--- config.mk ---
export PLATFORM = asap7
export DESIGN_NAME = rng_seven_segment
export DESIGN_NICKNAME = d
export VERILOG_FILES = /design/src/rtl/rng_seven_segment_pkg.sv /design/src/rtl/rng_seven_segment_scan.sv /design/src/rtl/rng_seven_segment.sv
export SDC_FILE = /design/constraint.sdc
export NUM_CORES = 1
export LEC_CHECK = 0
export ABC_CLOCK_PERIOD_IN_PS = 260
export BUFFER_PORTS_ARGS = -buffer_cell BUFx4_ASAP7_75t_R
export CELL_PAD_IN_SITES_DETAIL_PLACEMENT = 1
export CELL_PAD_IN_SITES_GLOBAL_PLACEMENT = 1
export CORE_UTILIZATION = 30
export CORNER = BC
export CTS_CLUSTER_DIAMETER = 30
export DETAILED_ROUTE_END_ITERATION = 10
export PLACE_DENSITY_LB_ADDON = 0.1
export SLEW_MARGIN = 20
export SYNTH_ARGS = -nofsm -noshare
export SYNTH_HDL_FRONTEND = slang
export SYNTH_HIERARCHICAL = 1
export SYNTH_MINIMUM_KEEP_SIZE = 0
export SYNTH_SLANG_ARGS = --single-unit
--- constraint.sdc ---
# times in ps, capacitances in fF
create_clock -name clk -period 260 [get_ports clk]
set_input_delay 78 -clock clk [delete_from_list [all_inputs] [get_ports clk]]
set_output_delay 78 -clock clk [all_outputs]
set_load 0.5 [all_outputs]
--- src/rtl/rng_seven_segment_pkg.sv ---
// Shared constants for the random-digit generator and its seven-segment scanner.
// RNG_WILDCARD_EN widens the digit range to 0-10, where 10 is the wildcard code.
package rng_seven_segment_pkg;

  localparam logic [31:0] LFSR_TAPS        = 32'h80200003;
  localparam logic [31:0] DEFAULT_SEED_XOR = 32'hDEADBEEF;

  localparam logic [6:0] SEG_BLANK = 7'h7F;
  localparam logic [6:0] SEG_DASH  = 7'h3F;
  localparam logic [3:0] WILDCARD_CODE = 4'd10;

`ifdef RNG_WILDCARD_EN
  localparam int unsigned DIGIT_MOD = 11;
`else
  localparam int unsigned DIGIT_MOD = 10;
`endif

  // Active-low {g,f,e,d,c,b,a}; entry [n] is the pattern for code n.
  localparam logic [15:0][6:0] SEG_TABLE = {
    SEG_BLANK, SEG_BLANK, SEG_BLANK, SEG_BLANK, SEG_BLANK,
    SEG_DASH,
    7'h10, 7'h00, 7'h78, 7'h02, 7'h12,
    7'h19, 7'h30, 7'h24, 7'h79, 7'h40
  };

  function automatic logic [31:0] lfsr_next(input logic [31:0] s);
    return (s >> 1) ^ (s[0] ? LFSR_TAPS : 32'h0);
  endfunction

  function automatic logic [3:0] digit_of(input logic [7:0] b);
    return 4'(b % 8'(DIGIT_MOD));
  endfunction

endpackage

--- src/rtl/rng_seven_segment_scan.sv ---
// Four-digit multiplexed seven-segment scanner with registered anode/cathode outputs.
module seg7_scan
  import rng_seven_segment_pkg::*;
#(
  parameter int unsigned REFRESH_CYCLES = 100000
) (
  input  logic       clk,
  input  logic       rst,
  input  logic       blink,
  input  logic [3:0] digit0,
  input  logic [3:0] digit1,
  input  logic [3:0] digit2,
  input  logic [3:0] digit3,
  output logic [6:0] seg,
  output logic [3:0] an
);

  localparam int unsigned CW = (REFRESH_CYCLES > 1) ? $clog2(REFRESH_CYCLES) : 1;
  localparam logic [CW-1:0] LAST = CW'(REFRESH_CYCLES - 1);

  logic [CW-1:0] refresh_cnt;
  logic [1:0]    scan_idx;
  logic [3:0]    cur_digit;

  always_comb begin
    cur_digit = digit0;
    case (scan_idx)
      2'd0: cur_digit = digit0;
      2'd1: cur_digit = digit1;
      2'd2: cur_digit = digit2;
      2'd3: cur_digit = digit3;
      default: cur_digit = digit0;
    endcase
  end

  always_ff @(posedge clk) begin
    if (rst) begin
      refresh_cnt <= '0;
      scan_idx    <= '0;
      an          <= '1;
      seg         <= SEG_BLANK;
    end else begin
      if (refresh_cnt == LAST) begin
        refresh_cnt <= '0;
        scan_idx    <= scan_idx + 2'd1;
      end else begin
        refresh_cnt <= refresh_cnt + 1'b1;
      end
      // Blanking only masks the outputs; the scan position keeps advancing.
      if (blink) begin
        an  <= '1;
        seg <= SEG_BLANK;
      end else begin
        an  <= ~(4'b0001 << scan_idx);
        seg <= SEG_TABLE[cur_digit];
      end
    end
  end

endmodule

--- src/rtl/rng_seven_segment.sv ---
// Galois-LFSR random digit generator driving a multiplexed four-digit display.
// RNG_WILDCARD_EN selects digits 0-10 (10 = wildcard) instead of 0-9.
module rng_seven_segment
  import rng_seven_segment_pkg::*;
#(
  parameter int unsigned REFRESH_CYCLES = 100000,
  parameter logic [31:0] SEED_XOR       = DEFAULT_SEED_XOR
) (
  input  logic       clk,
  input  logic       rst,
  input  logic       seed_en,
  output logic [3:0] d0,
  output logic [3:0] d1,
  output logic [3:0] d2,
  output logic [3:0] d3,
  input  logic [3:0] digit0,
  input  logic [3:0] digit1,
  input  logic [3:0] digit2,
  input  logic [3:0] digit3,
  input  logic       blink,
  output logic [6:0] seg,
  output logic [3:0] an
);

  logic [31:0] entropy;
  logic [31:0] lfsr;
  logic [31:0] seed_val;
  logic [3:0]  d_q [4];

  assign seed_val = entropy ^ SEED_XOR;

  always_ff @(posedge clk) begin
    if (rst) begin
      entropy <= '0;
      lfsr    <= 32'h1;
      for (int unsigned i = 0; i < 4; i++) d_q[i] <= '0;
    end else begin
      entropy <= entropy + 32'd1;
      // An all-zero state would lock the LFSR, so a zero seed is replaced by 1.
      if (seed_en)
        lfsr <= (seed_val == 32'h0) ? 32'h1 : seed_val;
      else
        lfsr <= lfsr_next(lfsr);
      for (int unsigned i = 0; i < 4; i++) d_q[i] <= digit_of(lfsr[8*i +: 8]);
    end
  end

  assign d0 = d_q[0];
  assign d1 = d_q[1];
  assign d2 = d_q[2];
  assign d3 = d_q[3];

  seg7_scan #(
    .REFRESH_CYCLES(REFRESH_CYCLES)
  ) u_scan (
    .clk   (clk),
    .rst   (rst),
    .blink (blink),
    .digit0(digit0),
    .digit1(digit1),
    .digit2(digit2),
    .digit3(digit3),
    .seg   (seg),
    .an    (an)
  );

endmodule

--- asap7_excerpts/config.mk ---
# From asap7/config.mk (excerpt)
# The design's config.mk overrides what is set with ?=.
export DONT_USE_CELLS          = *x1p*_ASAP7* *xp*_ASAP7*
export DONT_USE_CELLS          += SDF* ICG*
export IO_PLACER_H             ?= M4
export IO_PLACER_V             ?= M5
export MIN_ROUTING_LAYER       ?= M2
export MIN_CLK_ROUTING_LAYER   ?= M4
export MAX_ROUTING_LAYER       ?= M7
--- asap7_excerpts/tech.lef ---
# From asap7/lef/asap7_tech_1x_201209.lef (excerpt)
LAYER M1
  TYPE ROUTING ;
  DIRECTION VERTICAL ;
  PITCH 0.036 ;
  WIDTH 0.018 ;
END M1
LAYER M2
  TYPE ROUTING ;
  DIRECTION HORIZONTAL ;
  WIDTH 0.018 ;
  PITCH 0.045 0.036 ;
END M2
LAYER M3
  TYPE ROUTING ;
  DIRECTION VERTICAL ;
  PITCH 0.036 ;
  WIDTH 0.018 ;
END M3
LAYER M4
  TYPE ROUTING ;
  DIRECTION HORIZONTAL ;
  PITCH 0.048 ;
  WIDTH 0.024 ;
END M4
LAYER M5
  TYPE ROUTING ;
  DIRECTION VERTICAL ;
  PITCH 0.048 ;
  WIDTH 0.024 ;
END M5
LAYER M6
  TYPE ROUTING ;
  DIRECTION HORIZONTAL ;
  PITCH 0.064 ;
  WIDTH 0.032 ;
END M6
LAYER M7
  TYPE ROUTING ;
  DIRECTION VERTICAL ;
  PITCH 0.064 ;
  WIDTH 0.032 ;
  TYPE ROUTING ;
  DIRECTION VERTICAL ;
END M7
# From asap7/lef/asap7sc7p5t_28_R_1x_220121a.lef (excerpt)
SITE asap7sc7p5t
  CLASS CORE ;
  SIZE 0.054 BY 0.270 ;
END asap7sc7p5t
--- asap7_excerpts/setRC.tcl ---
# From asap7/setRC.tcl (excerpt)
# Resistance in kohm and capacitance in fF, per um of wire. Final timing uses extracted values instead.
set_layer_rc -layer M2 -resistance 4.62311E-02 -capacitance 1.84542E-01
set_layer_rc -layer M3 -resistance 3.63251E-02 -capacitance 1.53955E-01
set_layer_rc -layer M4 -resistance 2.03083E-02 -capacitance 1.89434E-01
set_layer_rc -layer M5 -resistance 1.93005E-02 -capacitance 1.71593E-01
set_layer_rc -layer M6 -resistance 1.18619E-02 -capacitance 1.76146E-01
set_layer_rc -layer M7 -resistance 1.25311E-02 -capacitance 1.47030E-01
set_wire_rc -signal -resistance 3.23151E-02 -capacitance 1.73323E-01
set_wire_rc -clock -resistance 5.13971E-02 -capacitance 1.44549E-01
--- asap7_excerpts/cells.lib ---
/* Excerpt of the cell library that the flow read, with its values unchanged. It holds, for a
   selection of cell families, the type with the most total area after synthesis of the first run.
   It also covers part of the worst setup path after synthesis of the first run. Some of that path's
   arcs have their delay table, in full. Further tables are examples, with their first few index
   points only. All files have the units and conditions of the first. Other cells, attributes and
   tables are omitted. */
/* asap7/lib/NLDM/asap7sc7p5t_OA_RVT_FF_nldm_211120.lib.gz */
library (asap7sc7p5t_OA_RVT_FF_nldm_211120) {
  delay_model : table_lookup;
  capacitive_load_unit (1,ff);
  leakage_power_unit : "1pW";
  time_unit : "1ps";
  voltage_unit : "1V";
  nom_temperature : 0;
  nom_voltage : 0.77;
  operating_conditions (PVT_0P77V_0C) {
    process : 1;
    temperature : 0;
    voltage : 0.77;
  }
  cell (OA211x2_ASAP7_75t_R) {
    area : 0.11664;
    leakage_power () {
      value : 109.87;
    }
    pin (Y) {
      direction : output;
      function : "(A1 * B * C) + (A2 * B * C)";
    }
    pin (A1) {
      direction : input;
      capacitance : 0.541166;
      rise_capacitance : 0.536639;
      fall_capacitance : 0.541166;
    }
    pin (A2) {
      direction : input;
      capacitance : 0.570419;
      rise_capacitance : 0.570067;
      fall_capacitance : 0.570419;
    }
    pin (B) {
      direction : input;
      capacitance : 0.437017;
      rise_capacitance : 0.437017;
      fall_capacitance : 0.430291;
    }
    pin (C) {
      direction : input;
      capacitance : 0.447261;
      rise_capacitance : 0.447261;
      fall_capacitance : 0.439142;
    }
  }
}
/* asap7/lib/NLDM/asap7sc7p5t_SIMPLE_RVT_FF_nldm_211120.lib.gz */
library (asap7sc7p5t_SIMPLE_RVT_FF_nldm_250407) {
  lu_table_template (delay_template_7x7) {
    variable_1 : input_net_transition;
    variable_2 : total_output_net_capacitance;
  }
  power_lut_template (power_template_7x7) {
    variable_1 : input_transition_time;
    variable_2 : total_output_net_capacitance;
  }
  cell (AND2x4_ASAP7_75t_R) {
    area : 0.1458;
    pin (Y) {
      direction : output;
      function : "(A * B)";
      timing () {
        related_pin : "B";
        timing_sense : positive_unate;
        timing_type : combinational;
        cell_rise (delay_template_7x7) {
          index_1 ("5, 10, 20, 40, 80, 160, 320");
          index_2 ("2.88, 5.76, 11.52, 23.04, 46.08, 92.16, 184.32");
          values ( \
            "14.0492, 16.5452, 20.8609, 28.7808, 44.1583, 74.7182, 135.736", \
            "15.5063, 17.9984, 22.314, 30.2444, 45.6274, 76.1916, 137.231", \
            "18.0845, 20.5913, 24.9055, 32.8447, 48.2361, 78.8027, 139.829", \
            "21.4356, 23.9774, 28.3677, 36.4382, 51.8432, 82.4045, 143.436", \
            "25.8018, 28.368, 32.7724, 40.7737, 56.2754, 86.9663, 148", \
            "31.0228, 33.8, 38.2879, 46.2863, 61.7711, 92.3017, 153.415", \
            "36.722, 39.8837, 44.7788, 52.8986, 68.2832, 98.8478, 159.849" \
          );
        }
      }
    }
    pin (A) {
      direction : input;
      capacitance : 1.12829;
      rise_capacitance : 1.12829;
      fall_capacitance : 1.10568;
    }
    pin (B) {
      direction : input;
      capacitance : 1.0873;
      rise_capacitance : 1.08537;
      fall_capacitance : 1.0873;
    }
  }
  cell (AND3x1_ASAP7_75t_R) {
    area : 0.08748;
    cell_leakage_power : 64.4823;
    leakage_power () {
      value : 64.4823;
    }
    pin (Y) {
      direction : output;
      function : "(A * B * C)";
    }
    pin (A) {
      direction : input;
      capacitance : 0.653322;
      rise_capacitance : 0.652422;
      fall_capacitance : 0.653322;
    }
    pin (B) {
      direction : input;
      capacitance : 0.612447;
      rise_capacitance : 0.612447;
      fall_capacitance : 0.601276;
    }
    pin (C) {
      direction : input;
      capacitance : 0.645417;
      rise_capacitance : 0.645417;
      fall_capacitance : 0.633478;
    }
  }
  cell (NAND2x1_ASAP7_75t_R) {
    area : 0.08748;
    cell_leakage_power : 73.0228;
    leakage_power () {
      value : 73.0228;
    }
    pin (Y) {
      direction : output;
      function : "(!A) + (!B)";
      internal_power () {
        related_pin : "B";
        rise_power (power_template_7x7) {
          index_1 ("5, 10, 20");
          index_2 ("0.72, 1.44");
          values ( \
            "0.258992, 0.283162", \
            "0.236216, 0.257186", \
            "0.228164, 0.240709" \
          );
        }
      }
    }
    pin (A) {
      direction : input;
      capacitance : 1.07898;
      rise_capacitance : 1.07898;
      fall_capacitance : 1.04531;
    }
    pin (B) {
      direction : input;
      capacitance : 1.08055;
      rise_capacitance : 1.07894;
      fall_capacitance : 1.08055;
    }
  }
  cell (OR2x2_ASAP7_75t_R) {
    area : 0.08748;
    pin (Y) {
      direction : output;
      function : "(A) + (B)";
      timing () {
        related_pin : "B";
        timing_sense : positive_unate;
        timing_type : combinational;
        cell_fall (delay_template_7x7) {
          index_1 ("5, 10, 20, 40, 80, 160, 320");
          index_2 ("1.44, 2.88, 5.76, 11.52, 23.04, 46.08, 92.16");
          values ( \
            "16.225, 18.6723, 22.7741, 29.9902, 43.6245, 70.4818, 124.008", \
            "17.7157, 20.1673, 24.2669, 31.485, 45.1278, 71.9987, 125.53", \
            "20.7449, 23.1828, 27.2918, 34.5244, 48.1613, 75.0262, 128.562", \
            "25.3558, 27.8826, 32.067, 39.4018, 53.0628, 79.912, 133.431", \
            "31.7211, 34.3749, 38.662, 46.0449, 59.873, 86.7579, 140.292", \
            "40.5492, 43.4688, 47.965, 55.4839, 69.2089, 96.2105, 149.902", \
            "53.1257, 56.3535, 61.3534, 69.1992, 83.0302, 109.82, 163.451" \
          );
        }
      }
    }
    pin (A) {
      direction : input;
      capacitance : 0.574119;
      rise_capacitance : 0.561511;
      fall_capacitance : 0.574119;
    }
    pin (B) {
      direction : input;
      capacitance : 0.572042;
      rise_capacitance : 0.572042;
      fall_capacitance : 0.571471;
    }
  }
  cell (OR3x1_ASAP7_75t_R) {
    area : 0.08748;
    cell_leakage_power : 72.8067;
    leakage_power () {
      value : 72.8067;
    }
    pin (Y) {
      direction : output;
      function : "(A) + (B) + (C)";
    }
    pin (A) {
      direction : input;
      capacitance : 0.653695;
      rise_capacitance : 0.653695;
      fall_capacitance : 0.652467;
    }
    pin (B) {
      direction : input;
      capacitance : 0.613187;
      rise_capacitance : 0.60146;
      fall_capacitance : 0.613187;
    }
    pin (C) {
      direction : input;
      capacitance : 0.646268;
      rise_capacitance : 0.633163;
      fall_capacitance : 0.646268;
    }
  }
}
/* asap7/lib/NLDM/asap7sc7p5t_SEQ_RVT_FF_nldm_220123.lib */
library (asap7sc7p5t_SEQ_RVT_FF_nldm_220123) {
  lu_table_template (delay_template_7x7) {
    variable_1 : input_net_transition;
    variable_2 : total_output_net_capacitance;
  }
  power_lut_template (passive_power_template_7x1) {
    variable_1 : input_transition_time;
  }
  cell (DFFHQNx1_ASAP7_75t_R) {
    area : 0.2916;
    leakage_power () {
      value : 150.698;
    }
    pin (QN) {
      direction : output;
      function : "IQN";
      timing () {
        related_pin : "CLK";
        timing_sense : non_unate;
        timing_type : rising_edge;
        cell_fall (delay_template_7x7) {
          index_1 ("5, 10, 20, 40, 80, 160, 320");
          index_2 ("0.72, 1.44, 2.88, 5.76, 11.52, 23.04, 46.08");
          values ( \
            "32.221, 35.789, 41.5655, 50.4255, 65.2031, 92.4605, 145.878", \
            "33.746, 37.3171, 43.095, 51.954, 66.7169, 93.9906, 147.409", \
            "36.461, 40.0331, 45.8049, 54.6668, 69.46, 96.7046, 150.123", \
            "40.3932, 43.9543, 49.7248, 58.5865, 73.3693, 100.627, 154.045", \
            "45.564, 49.1282, 54.8955, 63.7651, 78.5317, 105.809, 159.231", \
            "52.3004, 55.8437, 61.6145, 70.4879, 85.2735, 112.537, 165.966", \
            "60.604, 64.1543, 69.9242, 78.7897, 93.5819, 120.861, 174.31" \
          );
        }
      }
    }
    pin (CLK) {
      direction : input;
      capacitance : 0.52201;
      rise_capacitance : 0.517449;
      fall_capacitance : 0.52201;
      internal_power () {
        when : "(!D * !QN)";
        fall_power (passive_power_template_7x1) {
          index_1 ("5, 10");
          values ( \
            "0.729938, 0.724046" \
          );
        }
      }
    }
    pin (D) {
      direction : input;
      capacitance : 0.62135;
      rise_capacitance : 0.62135;
      fall_capacitance : 0.619256;
    }
    ff (IQN,IQNN) {
      clocked_on : "CLK";
      next_state : "!D";
    }
  }
}
# ---- After elaboration in Yosys (flattened, before gate mapping)
# Memory sizes are Yosys's and may differ from the RTL's. A register that Yosys moved wholly into a read port is not among the register bits.
# Cells that the tools add are included.
dict set report classes {
  muxes 11
  bitwise_logic 7
  div 4
  eq_ne 4
  n_reduce_logical 4
  n_addsub 3
  shifts 1
}
# cell count
set ops {}
lappend ops {{$mux W32} 3}
lappend ops {{$add A32 B1 Y32 const B} 1}
lappend ops {{$logic_not A32 Y1} 1}
lappend ops {{$mod A8 B4 Y8 const B} 4}
lappend ops {{$xor A31 B32 Y32} 1}
lappend ops {{$not A24 Y24} 1}
lappend ops {{$add A17 B1 Y17 const B} 1}
lappend ops {{$eq A17 B17 Y1 const B} 1}
lappend ops {{$mux W4} 4}
lappend ops {{$pmux W4 S4} 1}
lappend ops {{$eq A2 B2 Y1 const B} 2}
lappend ops {{$not A4 Y4} 1}
lappend ops {{$or A1 B1 Y1} 4}
lappend ops {{$reduce_or A2 Y1} 2}
lappend ops {{$shl A1 B2 Y4 const A} 1}
lappend ops {{$mux W1} 3}
lappend ops {{$add A2 B1 Y2 const B} 1}
lappend ops {{$eq A2 B1 Y1 const B} 1}
lappend ops {{$logic_not A2 Y1} 1}
dict set report word_totals {
  ff_bits 87
  inputBits 20
  memories 2
  output_inout_bits 27
  ram_bits 16
  elab_cells 41
  mem_bits_ro 112
}
# memory depth width rd rd_clocked_by_memory_dff write_ports line_no
set mem_list {}
lappend mem_list {{(name not given)} 16 7 1 1 0 rng_seven_segment_scan.sv:55} ;# seg <= SEG_TABLE[cur_digit];
lappend mem_list {d_q 4 4 4 0 4 rng_seven_segment.sv:28} ;# logic [3:0] d_q [4];

# ---- Logic depth before layout (Yosys ltp)
# Gate-level depths: netlist of the first run.
dict set report logic_depth {
  ltp_word 4
  ltp_mapped 9
}

# ---- Hierarchy
# Netlist of the first run, hierarchy kept.
# mod cells_each n_inst seq_area_each_um2 area_each_um2
set by_module_without_submodules {}
lappend by_module_without_submodules {rng_seven_segment 579 1 23.328 70.742}
lappend by_module_without_submodules {seg7_scan 178 1 8.748 22.395}

# ---- Worst setup path before layout of the first run
# No wires, ideal clock.
dict set report synth_path {
  path_type {register to register}
  startpoint {register entropy[0]}
  endpoint {register entropy[29]}
  arrival_ps 256.9
  path_slack_ps -11.8
  synth_period_minus_slack_ps 271.8
  path_stages_with_launch 9
  cell_sequence {DFFHQNx1 -> OR5x2 -> OR3x1 -> BUFx6f -> OR3x2 -> OR4x2 -> OR2x2 -> XOR2x2 -> AND2x4}
}
dict set report synth_between {
  elab_chain_cells 1
}
# item line_no
set synth_rtl {}
lappend synth_rtl {{from (decl)} rng_seven_segment.sv:25} ;# logic [31:0] entropy;
lappend synth_rtl {{from (signal assigned)} rng_seven_segment.sv:38} ;# entropy <= entropy + 32'd1;
lappend synth_rtl {{$add A32 B1 Y32} rng_seven_segment.sv:38}
# Every way passes these cells.
# A chain may end at the register's enable or synchronous reset.

# ---- Worst setup path after layout of the first run
dict set report layout_path {
  startpoint {register entropy[12]}
  endpoint {register entropy[29]}
}
# The elaborated chain is that of the path after synthesis.

# ---- The excerpt's cells in the synthesized netlist of the first run
# cell_type count total_area_um2
set synth_cells_by_type {}
lappend synth_cells_by_type {DFFHQNx1 110 32.076}
lappend synth_cells_by_type {NAND2x1 86 7.523}
lappend synth_cells_by_type {OA211x2 50 5.832}
lappend synth_cells_by_type {AND3x1 62 5.424}
lappend synth_cells_by_type {OR3x1 56 4.899}
lappend synth_cells_by_type {OR2x2 22 1.925}
lappend synth_cells_by_type {AND2x4 2 0.292}
lappend synth_cells_by_type {{types not in the excerpt (39)} 369 35.167}
lappend synth_cells_by_type {total 757 93.137}

# ---- Slew, load and delay along the worst setup path after synthesis of the first run
# No wires, ideal clock.
dict set report synth_path_start {
  path_type {register to register}
  launch_clock_arrival_ps 0.0
}
# cell_type arc edges input_transition_ps fanout output_load_fF arc_delay_ps
set synth_arcs {}
lappend synth_arcs {DFFHQNx1 CLK->QN rise->fall 0.0 6 4.61 45.4}
lappend synth_arcs {OR5x2 A->Y fall->fall 32.8 6 4.73 46.3}
lappend synth_arcs {OR3x1 B->Y fall->fall 23.0 1 1.33 25.2}
lappend synth_arcs {BUFx6f A->Y fall->fall 11.9 8 5.81 15.6}
lappend synth_arcs {OR3x2 A->Y fall->fall 8.4 6 4.67 29.4}
lappend synth_arcs {OR4x2 D->Y fall->fall 18.3 3 2.73 36.6}
lappend synth_arcs {OR2x2 B->Y fall->fall 15.7 2 2.15 20.7}
lappend synth_arcs {XOR2x2 B->Y fall->rise 10.0 1 1.09 24.7}
lappend synth_arcs {AND2x4 B->Y rise->rise 8.3 1 0.62 13.1}
dict set report synth_path_end {
  arrival_ps 256.9
  required_time_ps 245.1
  path_slack_ps -11.8
}

==> impl_metrics.ini, run 1 <==
[timing]
fin_crit_sh_pct = 94.5
finalWorstSetupSlack_ps = 14.4
rsz0062_at_grt = false
hold_viol = 0
timing.fmax_ghz = 4.07
setup_viol_count_final = 0
relSlewSlack_pct = 73.3
fin_crit_ps = 246
finClkSkew_ps = 4.20
slew_viol_final = 0
worstMarginPinSlew_ps = 85.5
hold_slack_ps = 36.4
finalSetupTns_ps = 0

[placed_design]
dp_slack_ps = 14.0
hpwl_mm = 1.45
place_congestion = 0.558
portBuffers = 46
place_area_sq_um = 102

[worst_hold_path]
hp-start = lfsr[24]
min_path_cells = 1
hold_path_end = d_q[3][0]
hold_path_class = flip-flop to flip-flop

[cts]
cts_tree = built
numClockSinks = 110
root_buffer = BUFx4
clock_latency_ps = 53
cts_buffers = 9
clkTransAtPathRegs_ps = 24
htree_levels = 3
ctsResizeCount = 0
clockBufferDepth = 2
cts_setup_buffers = 0
cts_hold_buffers = 0

[power]
ir_worst_vdd_mv = 2.44
pwr-share-clk_pct = 25.3
power_density_mw_per_mm2 = 13000
p_sw_share_pct = 29.5
cellLeakagePower_nw = 69.0
p_int_mw = 0.954
pwr-share-seq_pct = 50.9
combPwrFrac_pct = 23.8
switchingPower_mw = 0.398

[flow_run]
max_cap_violations = 0

[critical_path]
critical_path_class = flip-flop to flip-flop
slowest_stage = DFFHQNx1
crit_fanout = 3
max_stage_delay_ps = 43
end_kind = flip-flop
critPathArrivalTime_ps = 288
reg2reg_slack_ps = 14
rr_endpoint = entropy[29]
crit_top_cell = OR5x1
rr_worst_depth = 7
worstPathRequired_ps = 303
cp-start-kind = flip-flop
cp_cell_sequence = OR5x1 -> OR5x1 -> OR3x2 -> OR4x2 -> OR2x2 -> XOR2x2 -> AND2x4
r2r-start = entropy[12]

[route]
wire_per_inst_um = 2.04
dr.pass1.iters = 4
remaining_drc_errors = 0
wl_mm = 1.94
drt-vias-per-instance = 7.08
vias = 6728
ant_nets = 0
detail_route.iter0.violations = 125

[yosys]
netlist.area_leader.share_pct = 34.4
synth_flop_cell = DFFHQNx1
ys_types = 46
synthArstFlopShare_pct = 0
ys_ff_latch = 110
yosys.area.top_type = DFFHQNx1
netlist_area_sq_um = 93.1
synth.area.top_cells = DFFHQNx1 (34%), NAND2x1 (8.1%), OA211x2 (6.3%), AND3x1 (5.8%), OR3x1 (5.3%)
postSynthCellCount = 757
seq_area_frac_synth_pct = 34.4
synth.avg_cell_area_sq_um = 0.123
syn_nets = 777
ys_warn_count = 33

[finish]
final_common_cell = DFFHQNx1
n_antenna_cell = 0
final_cell_mix = DFFHQNx1 (109), NAND2x1 (86), INVx1 (82)
fin_area_sq_um = 104
syn_to_final_growth_pct = 11.8
fin_util_pct = 34.3
fill_cells = 1765
drive_above_1_share_pct = 34.7
fin_nets = 837

[floorplanning]
die_x_um = 19.6
dieHeight_um = 19.6
dieArea_sq_um = 385
ios = 47
rows = 64
initial_core_util_pct = 30.7
coreArea_sq_um = 303

[grt]
grt-ovfl-total = 0
grt_pass1_vias = 6598
grt_max_degree = 44
grt_pass1_wl_mm = 3.12
track_usage_pct = 6.09

[run_status]
status = finished clean
## synth_stat cells, types with 4 or more instances
cell      number
AND2x2        30
AND3x1        62
AND4x1        12
AO21x1        25
AO221x1        5
AO22x1         6
AO32x1         6
AOI211x1       5
AOI21x1       10
BUFx2         41
DFFHQNx1     110
INVx1         82
NAND2x1       86
NOR2x1        17
OA211x2       50
OA21x2        20
OAI21x1       17
OR2x2         22
OR3x1         56
OR3x4          4
OR4x1         19
OR5x1         12
XNOR2x2       10
XOR2x2        18
## worst max path at each step
| stage | from | to | slack (ps) | cells after the start |
|---|---|---|---|---|
| 2_1_floorplan | entropy[0] | entropy[29] | -11 | 8 |
| 3_5_place_dp | entropy[12] | entropy[29] | 14 | 7 |
| 3_3_place_gp | entropy[12] | entropy[29] | 16 | 7 |
| 5_1_grt | entropy[12] | entropy[29] | 8 | 7 |
| 6_report | entropy[12] | entropy[29] | 14 | 7 |
| 4_1_cts | entropy[12] | entropy[29] | 14 | 7 |
## cell families after synthesis
group | count (synthesis) | share of synthesized area (%)
AND/OR/NAND/NOR | 334 | 33.0
AO/OA/AOI/OAI | 156 | 19.9
buffers and inverters | 128 | 7.58
flip-flops | 110 | 34.4
XOR/XNOR | 29 | 5.01
## per-layer routing
layer / vias up / GRT usage (%) / wire length [um]
M5: 0 / 1.68 / 60
M2: 3703 / 13.7 / 814
M3: 214 / 12.9 / 982
M7: - / 0 / 0
M6: 0 / 0 / 0
M1: 2756 / - / -
M4: 55 / 1.09 / 80
## power groups by stage
stage | Sequential [mW] | Clock, mW | Combinational, mW
after CTS | 0.689 | 0.352 | 0.324
after floorplan | 0.710 | 0 | 0.258
after global routing | 0.691 | 0.369 | 0.338
after detailed placement | 0.714 | 0 | 0.323
final | 0.688 | 0.342 | 0.322
after global placement | 0.714 | 0 | 0.320
## flip-flops by register name, indices dropped and copies added (netlist names)
register and cells:
entropy 32, lfsr 32, u_scan/refresh_cnt 17, d_q 16
u_scan/seg 7, u_scan/an 4, u_scan/scan_idx 2
## per-stage QoR
| step | cells | power (mW) |
|---|---|---|
| finish | 950 | 1.35 |
| global route | 950 | 1.40 |
| CTS | 950 | 1.36 |
| detailed placement | 934 | 1.04 |
| global placement | 934 | 1.03 |
| floorplan | 757 | 0.967 |
## layout make-up
class / instances / area, sq um / area share [%]
inverter: 83 / 3.66 / 3.52
tap: 128 / 3.73 / 3.59
clock buffer: 12 / 1.22 / 1.18
multi-input combinational: 519 / 54.0 / 51.9
clock inverter: 4 / 0.365 / 0.350
timing repair buffer: 94 / 9.01 / 8.66
sequential: 110 / 32.1 / 30.8
## critical path: cells and delay by family (launching register included)
kind                      cells  cell delay, ps
xor gates and xnor gates      1              25
DFF                           1              43
and+or+nand+nor               6             167
Note: power is estimated with default switching activity, not from simulation.
==> run 2, diff against run 1 <==
--- a/config.mk
+++ b/config.mk
@@ -9,10 +9,12 @@
 export BUFFER_PORTS_ARGS = -buffer_cell BUFx4_ASAP7_75t_R
 export CELL_PAD_IN_SITES_DETAIL_PLACEMENT = 1
 export CELL_PAD_IN_SITES_GLOBAL_PLACEMENT = 1
-export CORE_UTILIZATION = 30
+export CORE_UTILIZATION = 45
 export CORNER = BC
+export CTS_BUF_LIST = BUFx2_ASAP7_75t_R
 export CTS_CLUSTER_DIAMETER = 30
 export DETAILED_ROUTE_END_ITERATION = 10
+export MAX_ROUTING_LAYER = M5
 export PLACE_DENSITY_LB_ADDON = 0.1
 export SLEW_MARGIN = 20
 export SYNTH_ARGS = -nofsm -noshare
==> impl_metrics.ini, run 2 (synthesized netlist as in run 1, its figures left out) <==
[floorplanning]
initial_core_util_pct = 46.4
dieHeight_um = 16.4
coreArea_sq_um = 201
rows = 52
ios = 47
dieArea_sq_um = 269
die_x_um = 16.4

[flow_run]
max_cap_violations = 0

[route]
m2Wirelength_um = 732
dr.pass1.iters = 4
wl_mm = 1.76
ant_nets = 0
m4WireLength_um = 69
drt-vias-per-instance = 7.23
wl_m3_um = 904
remaining_drc_errors = 0
wire_per_inst_um = 1.91
vias = 6662
detail_route.iter0.violations = 149

[power]
ir_worst_vdd_mv = 3.39
power_density_mw_per_mm2 = 12600
cellLeakagePower_nw = 68.1

[timing]
rsz0062_at_grt = false
fin_crit_sh_pct = 97.1
timing.fmax_ghz = 3.96
slew_viol_final = 0
worstMarginPinSlew_ps = 90.6
finalSetupTns_ps = 0
fin_crit_ps = 252
finalWorstSetupSlack_ps = 7.65
setup_viol_count_final = 0
relSlewSlack_pct = 71.7
finClkSkew_ps = 6.16
hold_viol = 0

[cts]
clkTransAtPathRegs_ps = 39
clock_latency_ps = 53
cts_buffers = 9
cts_tree = built
clockBufferDepth = 2
htree_levels = 3
numClockSinks = 110
cts_hold_buffers = 0
cts_setup_buffers = 0
root_buffer = BUFx2
ctsResizeCount = 0

[critical_path]
cp_cell_sequence = OR5x2 -> OR3x1 -> BUFx6f -> OR2x4 -> OR3x1 -> OR2x2 -> NAND2x1 -> AND3x1
critical_path_class = flip-flop to flip-flop
slowest_stage = DFFHQNx1
crit_fanout = 6
cp-start-kind = flip-flop
end_kind = flip-flop
worstPathRequired_ps = 303
critPathArrivalTime_ps = 295
max_stage_delay_ps = 50
crit_top_cell = OR3x1

[finish]
top_regs = entropy x32, lfsr x32, u_scan/refresh_cnt x17
syn_to_final_growth_pct = 10.1
final_common_cell = DFFHQNx1
fill_cells = 1408
drive_above_1_share_pct = 34.3
n_antenna_cell = 0
fin_nets = 832
final_cell_mix = DFFHQNx1 (109), NAND2x1 (86), INVx1 (82)

[placed_design]
hpwl_mm = 1.36
dp_slack_ps = 10.8
portBuffers = 46
place_congestion = 0.641

[grt]
grt_max_degree = 39
track_usage_pct = 10.6
grt_pass1_vias = 6510
grt-ovfl-total = 0
grt_pass1_wl_mm = 2.94

[worst_hold_path]
hold_path_class = flip-flop to flip-flop

[run_status]
status = finished clean
==> run 2: cell types whose count changed in the layout (fill, tap and decap cells not counted), sizes merged <==
| cell | change |
|---|---|
| INV | +2 |
| BUF | -7 |
==> run 2: worst paths after layout <==
path / slack, ps / from / cells after the start / end
max reg2reg: 8 / entropy[2] / 8 / entropy[20]
min reg2reg: 37 / lfsr[24] / 1 / d_q[3][0]
max: 8 / entropy[2] / 8 / entropy[20]
min: 37 / lfsr[24] / 1 / d_q[3][0]
==> run 2: metrics by stage <==
step / power, mW / hold WS, ps / cells / utilization [%] / area, sq um
final: 1.29 / 37.1 / 921 / 51.0 / 103
after global routing: 1.33 / 36.8 / 921 / 51.0 / 103
after CTS: 1.30 / 37.8 / 920 / 51.0 / 102
after detailed placement: 1.03 / 39.1 / 904 / 50.4 / 101
after global placement: 1.03 / 38.9 / 904 / 50.4 / 101
after floorplan: 0.967 / 37.6 / 757 / - / 93.2
==> run 2: layout make-up <==
type                    count  area (sq um)  share of cell area [%]
multi-input cells         519          54.0                    52.7
clock inverters             6         0.452                   0.441
inverters                  83          3.66                    3.57
flip-flops and latches    110          32.1                    31.3
clock buffers              10         0.729                   0.711
repair buffers             89          8.57                    8.36
well taps                 104          3.03                    2.96
==> run 2: worst max-delay path, delay by kind of cell (launching register included) <==
family / cells / cell delay, ps
buffers and inverters: 1 / 17
AND/OR/NAND/NOR: 7 / 172
flip-flops: 1 / 50
==> run 2: report_power, final <==
part	switching (mW)	internal [mW]	total, mW
Clock	0.214	0.0654	0.279
Sequential	0.0217	0.670	0.691
Combinational	0.151	0.166	0.317
Total	0.386	0.901	1.29
==> run 2: per-layer routing <==
layer	vias to the layer above	GRT usage (%)	share of wire, %
M1	2746	-	-
M2	3673	18.4	42
M3	190	17.2	51
M4	53	1.64	3.9
M5	0	2.07	3.1
M6	0	-	0
M7	-	-	0
==> run 3, diff against run 2 <==
--- a/config.mk
+++ b/config.mk
@@ -9,6 +9,7 @@
 export BUFFER_PORTS_ARGS = -buffer_cell BUFx4_ASAP7_75t_R
 export CELL_PAD_IN_SITES_DETAIL_PLACEMENT = 1
 export CELL_PAD_IN_SITES_GLOBAL_PLACEMENT = 1
+export CORE_MARGIN = 0.5
 export CORE_UTILIZATION = 45
 export CORNER = BC
 export CTS_BUF_LIST = BUFx2_ASAP7_75t_R
==> constraint.sdc (replaced) <==
# times in ps, capacitances in fF
create_clock -name clk -period 260 [get_ports clk]
set_input_delay 78 -clock clk [delete_from_list [all_inputs] [get_ports clk]]
set_output_delay 78 -clock clk [all_outputs]
set_load 5 [all_outputs]
==> impl_metrics.ini, run 3 (synthesized netlist as in run 1, its figures left out) <==
[placed_design]
dp.cells = 909
hpwl_mm = 1.36
place_congestion = 0.630
portBuffers = 46

[grt]
grt_pass1_wl_mm = 2.97
grt-ovfl-total = 0
track_usage_pct = 12.4
grt_pass1_vias = 6615
grt_max_degree = 60

[cts]
cts_buffers = 9
root_buffer = BUFx2
ctsResizeCount = 0
htree_levels = 3
cts_setup_buffers = 0
clkTransAtPathRegs_ps = 40
clockBufferDepth = 2
clock_latency_ps = 55
numClockSinks = 110
cts_tree = built
cts_hold_buffers = 0

[finish]
drive_above_1_share_pct = 34.6
syn_to_final_growth_pct = 10.9
final_common_cell = DFFHQNx1
fin_nets = 836
top_regs = entropy x32, lfsr x32, u_scan/refresh_cnt x17
final_cell_mix = DFFHQNx1 (109), NAND2x1 (86), INVx1 (82)
n_antenna_cell = 0
fin_util_pct = 50.4
final_cell_count_no_fill = 927
fill_cells = 1436

[power]
cellLeakagePower_nw = 68.7
pwr-share-clk_pct = 22.3
p_int_mw = 0.906
pwr-share-seq_pct = 51.9
p_total_mw = 1.33
combPwrFrac_pct = 25.8
ir_worst_vdd_mv = 3.35
power_density_mw_per_mm2 = 12900
p_sw_share_pct = 32.0
switchingPower_mw = 0.425

[floorplanning]
dieHeight_um = 15.4
dieArea_sq_um = 237
coreArea_sq_um = 205
ios = 47
initial_core_util_pct = 45.5
die_x_um = 15.4
rows = 53

[critical_path]
max_stage_delay_ps = 47
r2r-start = entropy[12]
cp-start-kind = flip-flop
critPathBufInv = 0
end_kind = flip-flop
cp_top_family = simple AND/OR/NAND/NOR gates
worstPathRequired_ps = 305
cp_cell_sequence = OR5x1 -> OR5x1 -> OR3x2 -> OR4x2 -> OR2x2 -> XOR2x2 -> AND2x4
worstSetupStartpoint = entropy[12]
crit_fanout = 4
critPathArrivalTime_ps = 298
critical_path_class = flip-flop to flip-flop
crit_top_cell = OR5x1
slowest_stage = DFFHQNx1

[timing]
slew_viol_final = 0
rsz0062_at_grt = false
hold_viol = 0
fin_crit_ps = 252
finClkSkew_ps = 5.54
worstMarginPinSlew_ps = 87.2
timing.fmax_ghz = 3.97
setup_viol_count_final = 0
fin_crit_sh_pct = 97.0
relSlewSlack_pct = 72.8
hold_slack_ps = 39.2

[route]
ant_nets = 0
remaining_drc_errors = 0
vias = 6682
detail_route.iter0.violations = 177
dr.pass1.iters = 4
drt-vias-per-instance = 7.21
wl_mm = 1.79
wire_per_inst_um = 1.93

[worst_hold_path]
hp-start = lfsr[8]
hold_path_class = flip-flop to flip-flop

[run_status]
status = finished clean

[flow_run]
max_cap_violations = 0
==> run 3: worst paths after layout <==
check | end | slack (ps) | depth (start not counted)
worst min-delay path | d_q[1][0] | 39 | 1
worst min register to register | d_q[1][0] | 39 | 1
worst max register to register | entropy[29] | 8 | 7
worst max-delay path | entropy[29] | 8 | 7
==> run 3: worst reg2reg max path, delay by kind of cell, from the launching register on <==
family	cells	stage delay (ps)
xor gates and xnor gates	1	26
DFF	1	47
and+or+nand+nor	6	171
==> run 3: power groups by stage <==
stage | registers (mW) | clock network (mW) | logic (mW)
2_1_floorplan | 0.710 | 0 | 0.281
3_3_place_gp | 0.714 | 0 | 0.338
3_5_place_dp | 0.715 | 0 | 0.343
4_1_cts | 0.692 | 0.305 | 0.344
5_1_grt | 0.694 | 0.323 | 0.357
6_report | 0.691 | 0.297 | 0.343
==> run 3: final cells by class <==
cell class                      count  area, sq um  area share [%]
Multi-Input combinational cell    519         54.0            52.3
Sequential cell                   110         32.1            31.1
Timing Repair Buffer               93         8.98            8.69
Inverter                           83         3.66            3.54
Tap cell                          106         3.09            2.99
Clock inverter                      7        0.816           0.790
Clock buffer                        9        0.656           0.635
==> run 3: per-layer routing <==
layer / GRT usage [%] / vias up / routed length (um)
M5: 2.29 / 0 / 46
M6: - / 0 / 0
M4: 1.78 / 49 / 73
M1: - / 2754 / -
M2: 21.4 / 3659 / 736
M7: - / - / 0
M3: 20.6 / 220 / 934
==> run 3: stage by stage <==
step                area [sq um]  TNS [ps]  worst slack [ps]
floorplan                   93.2     -13.5             -10.9
global placement             102         0              9.71
detailed placement           102         0              7.11
CTS                          103         0              3.75
global route                 103         0              2.94
finish                       103         0              7.82
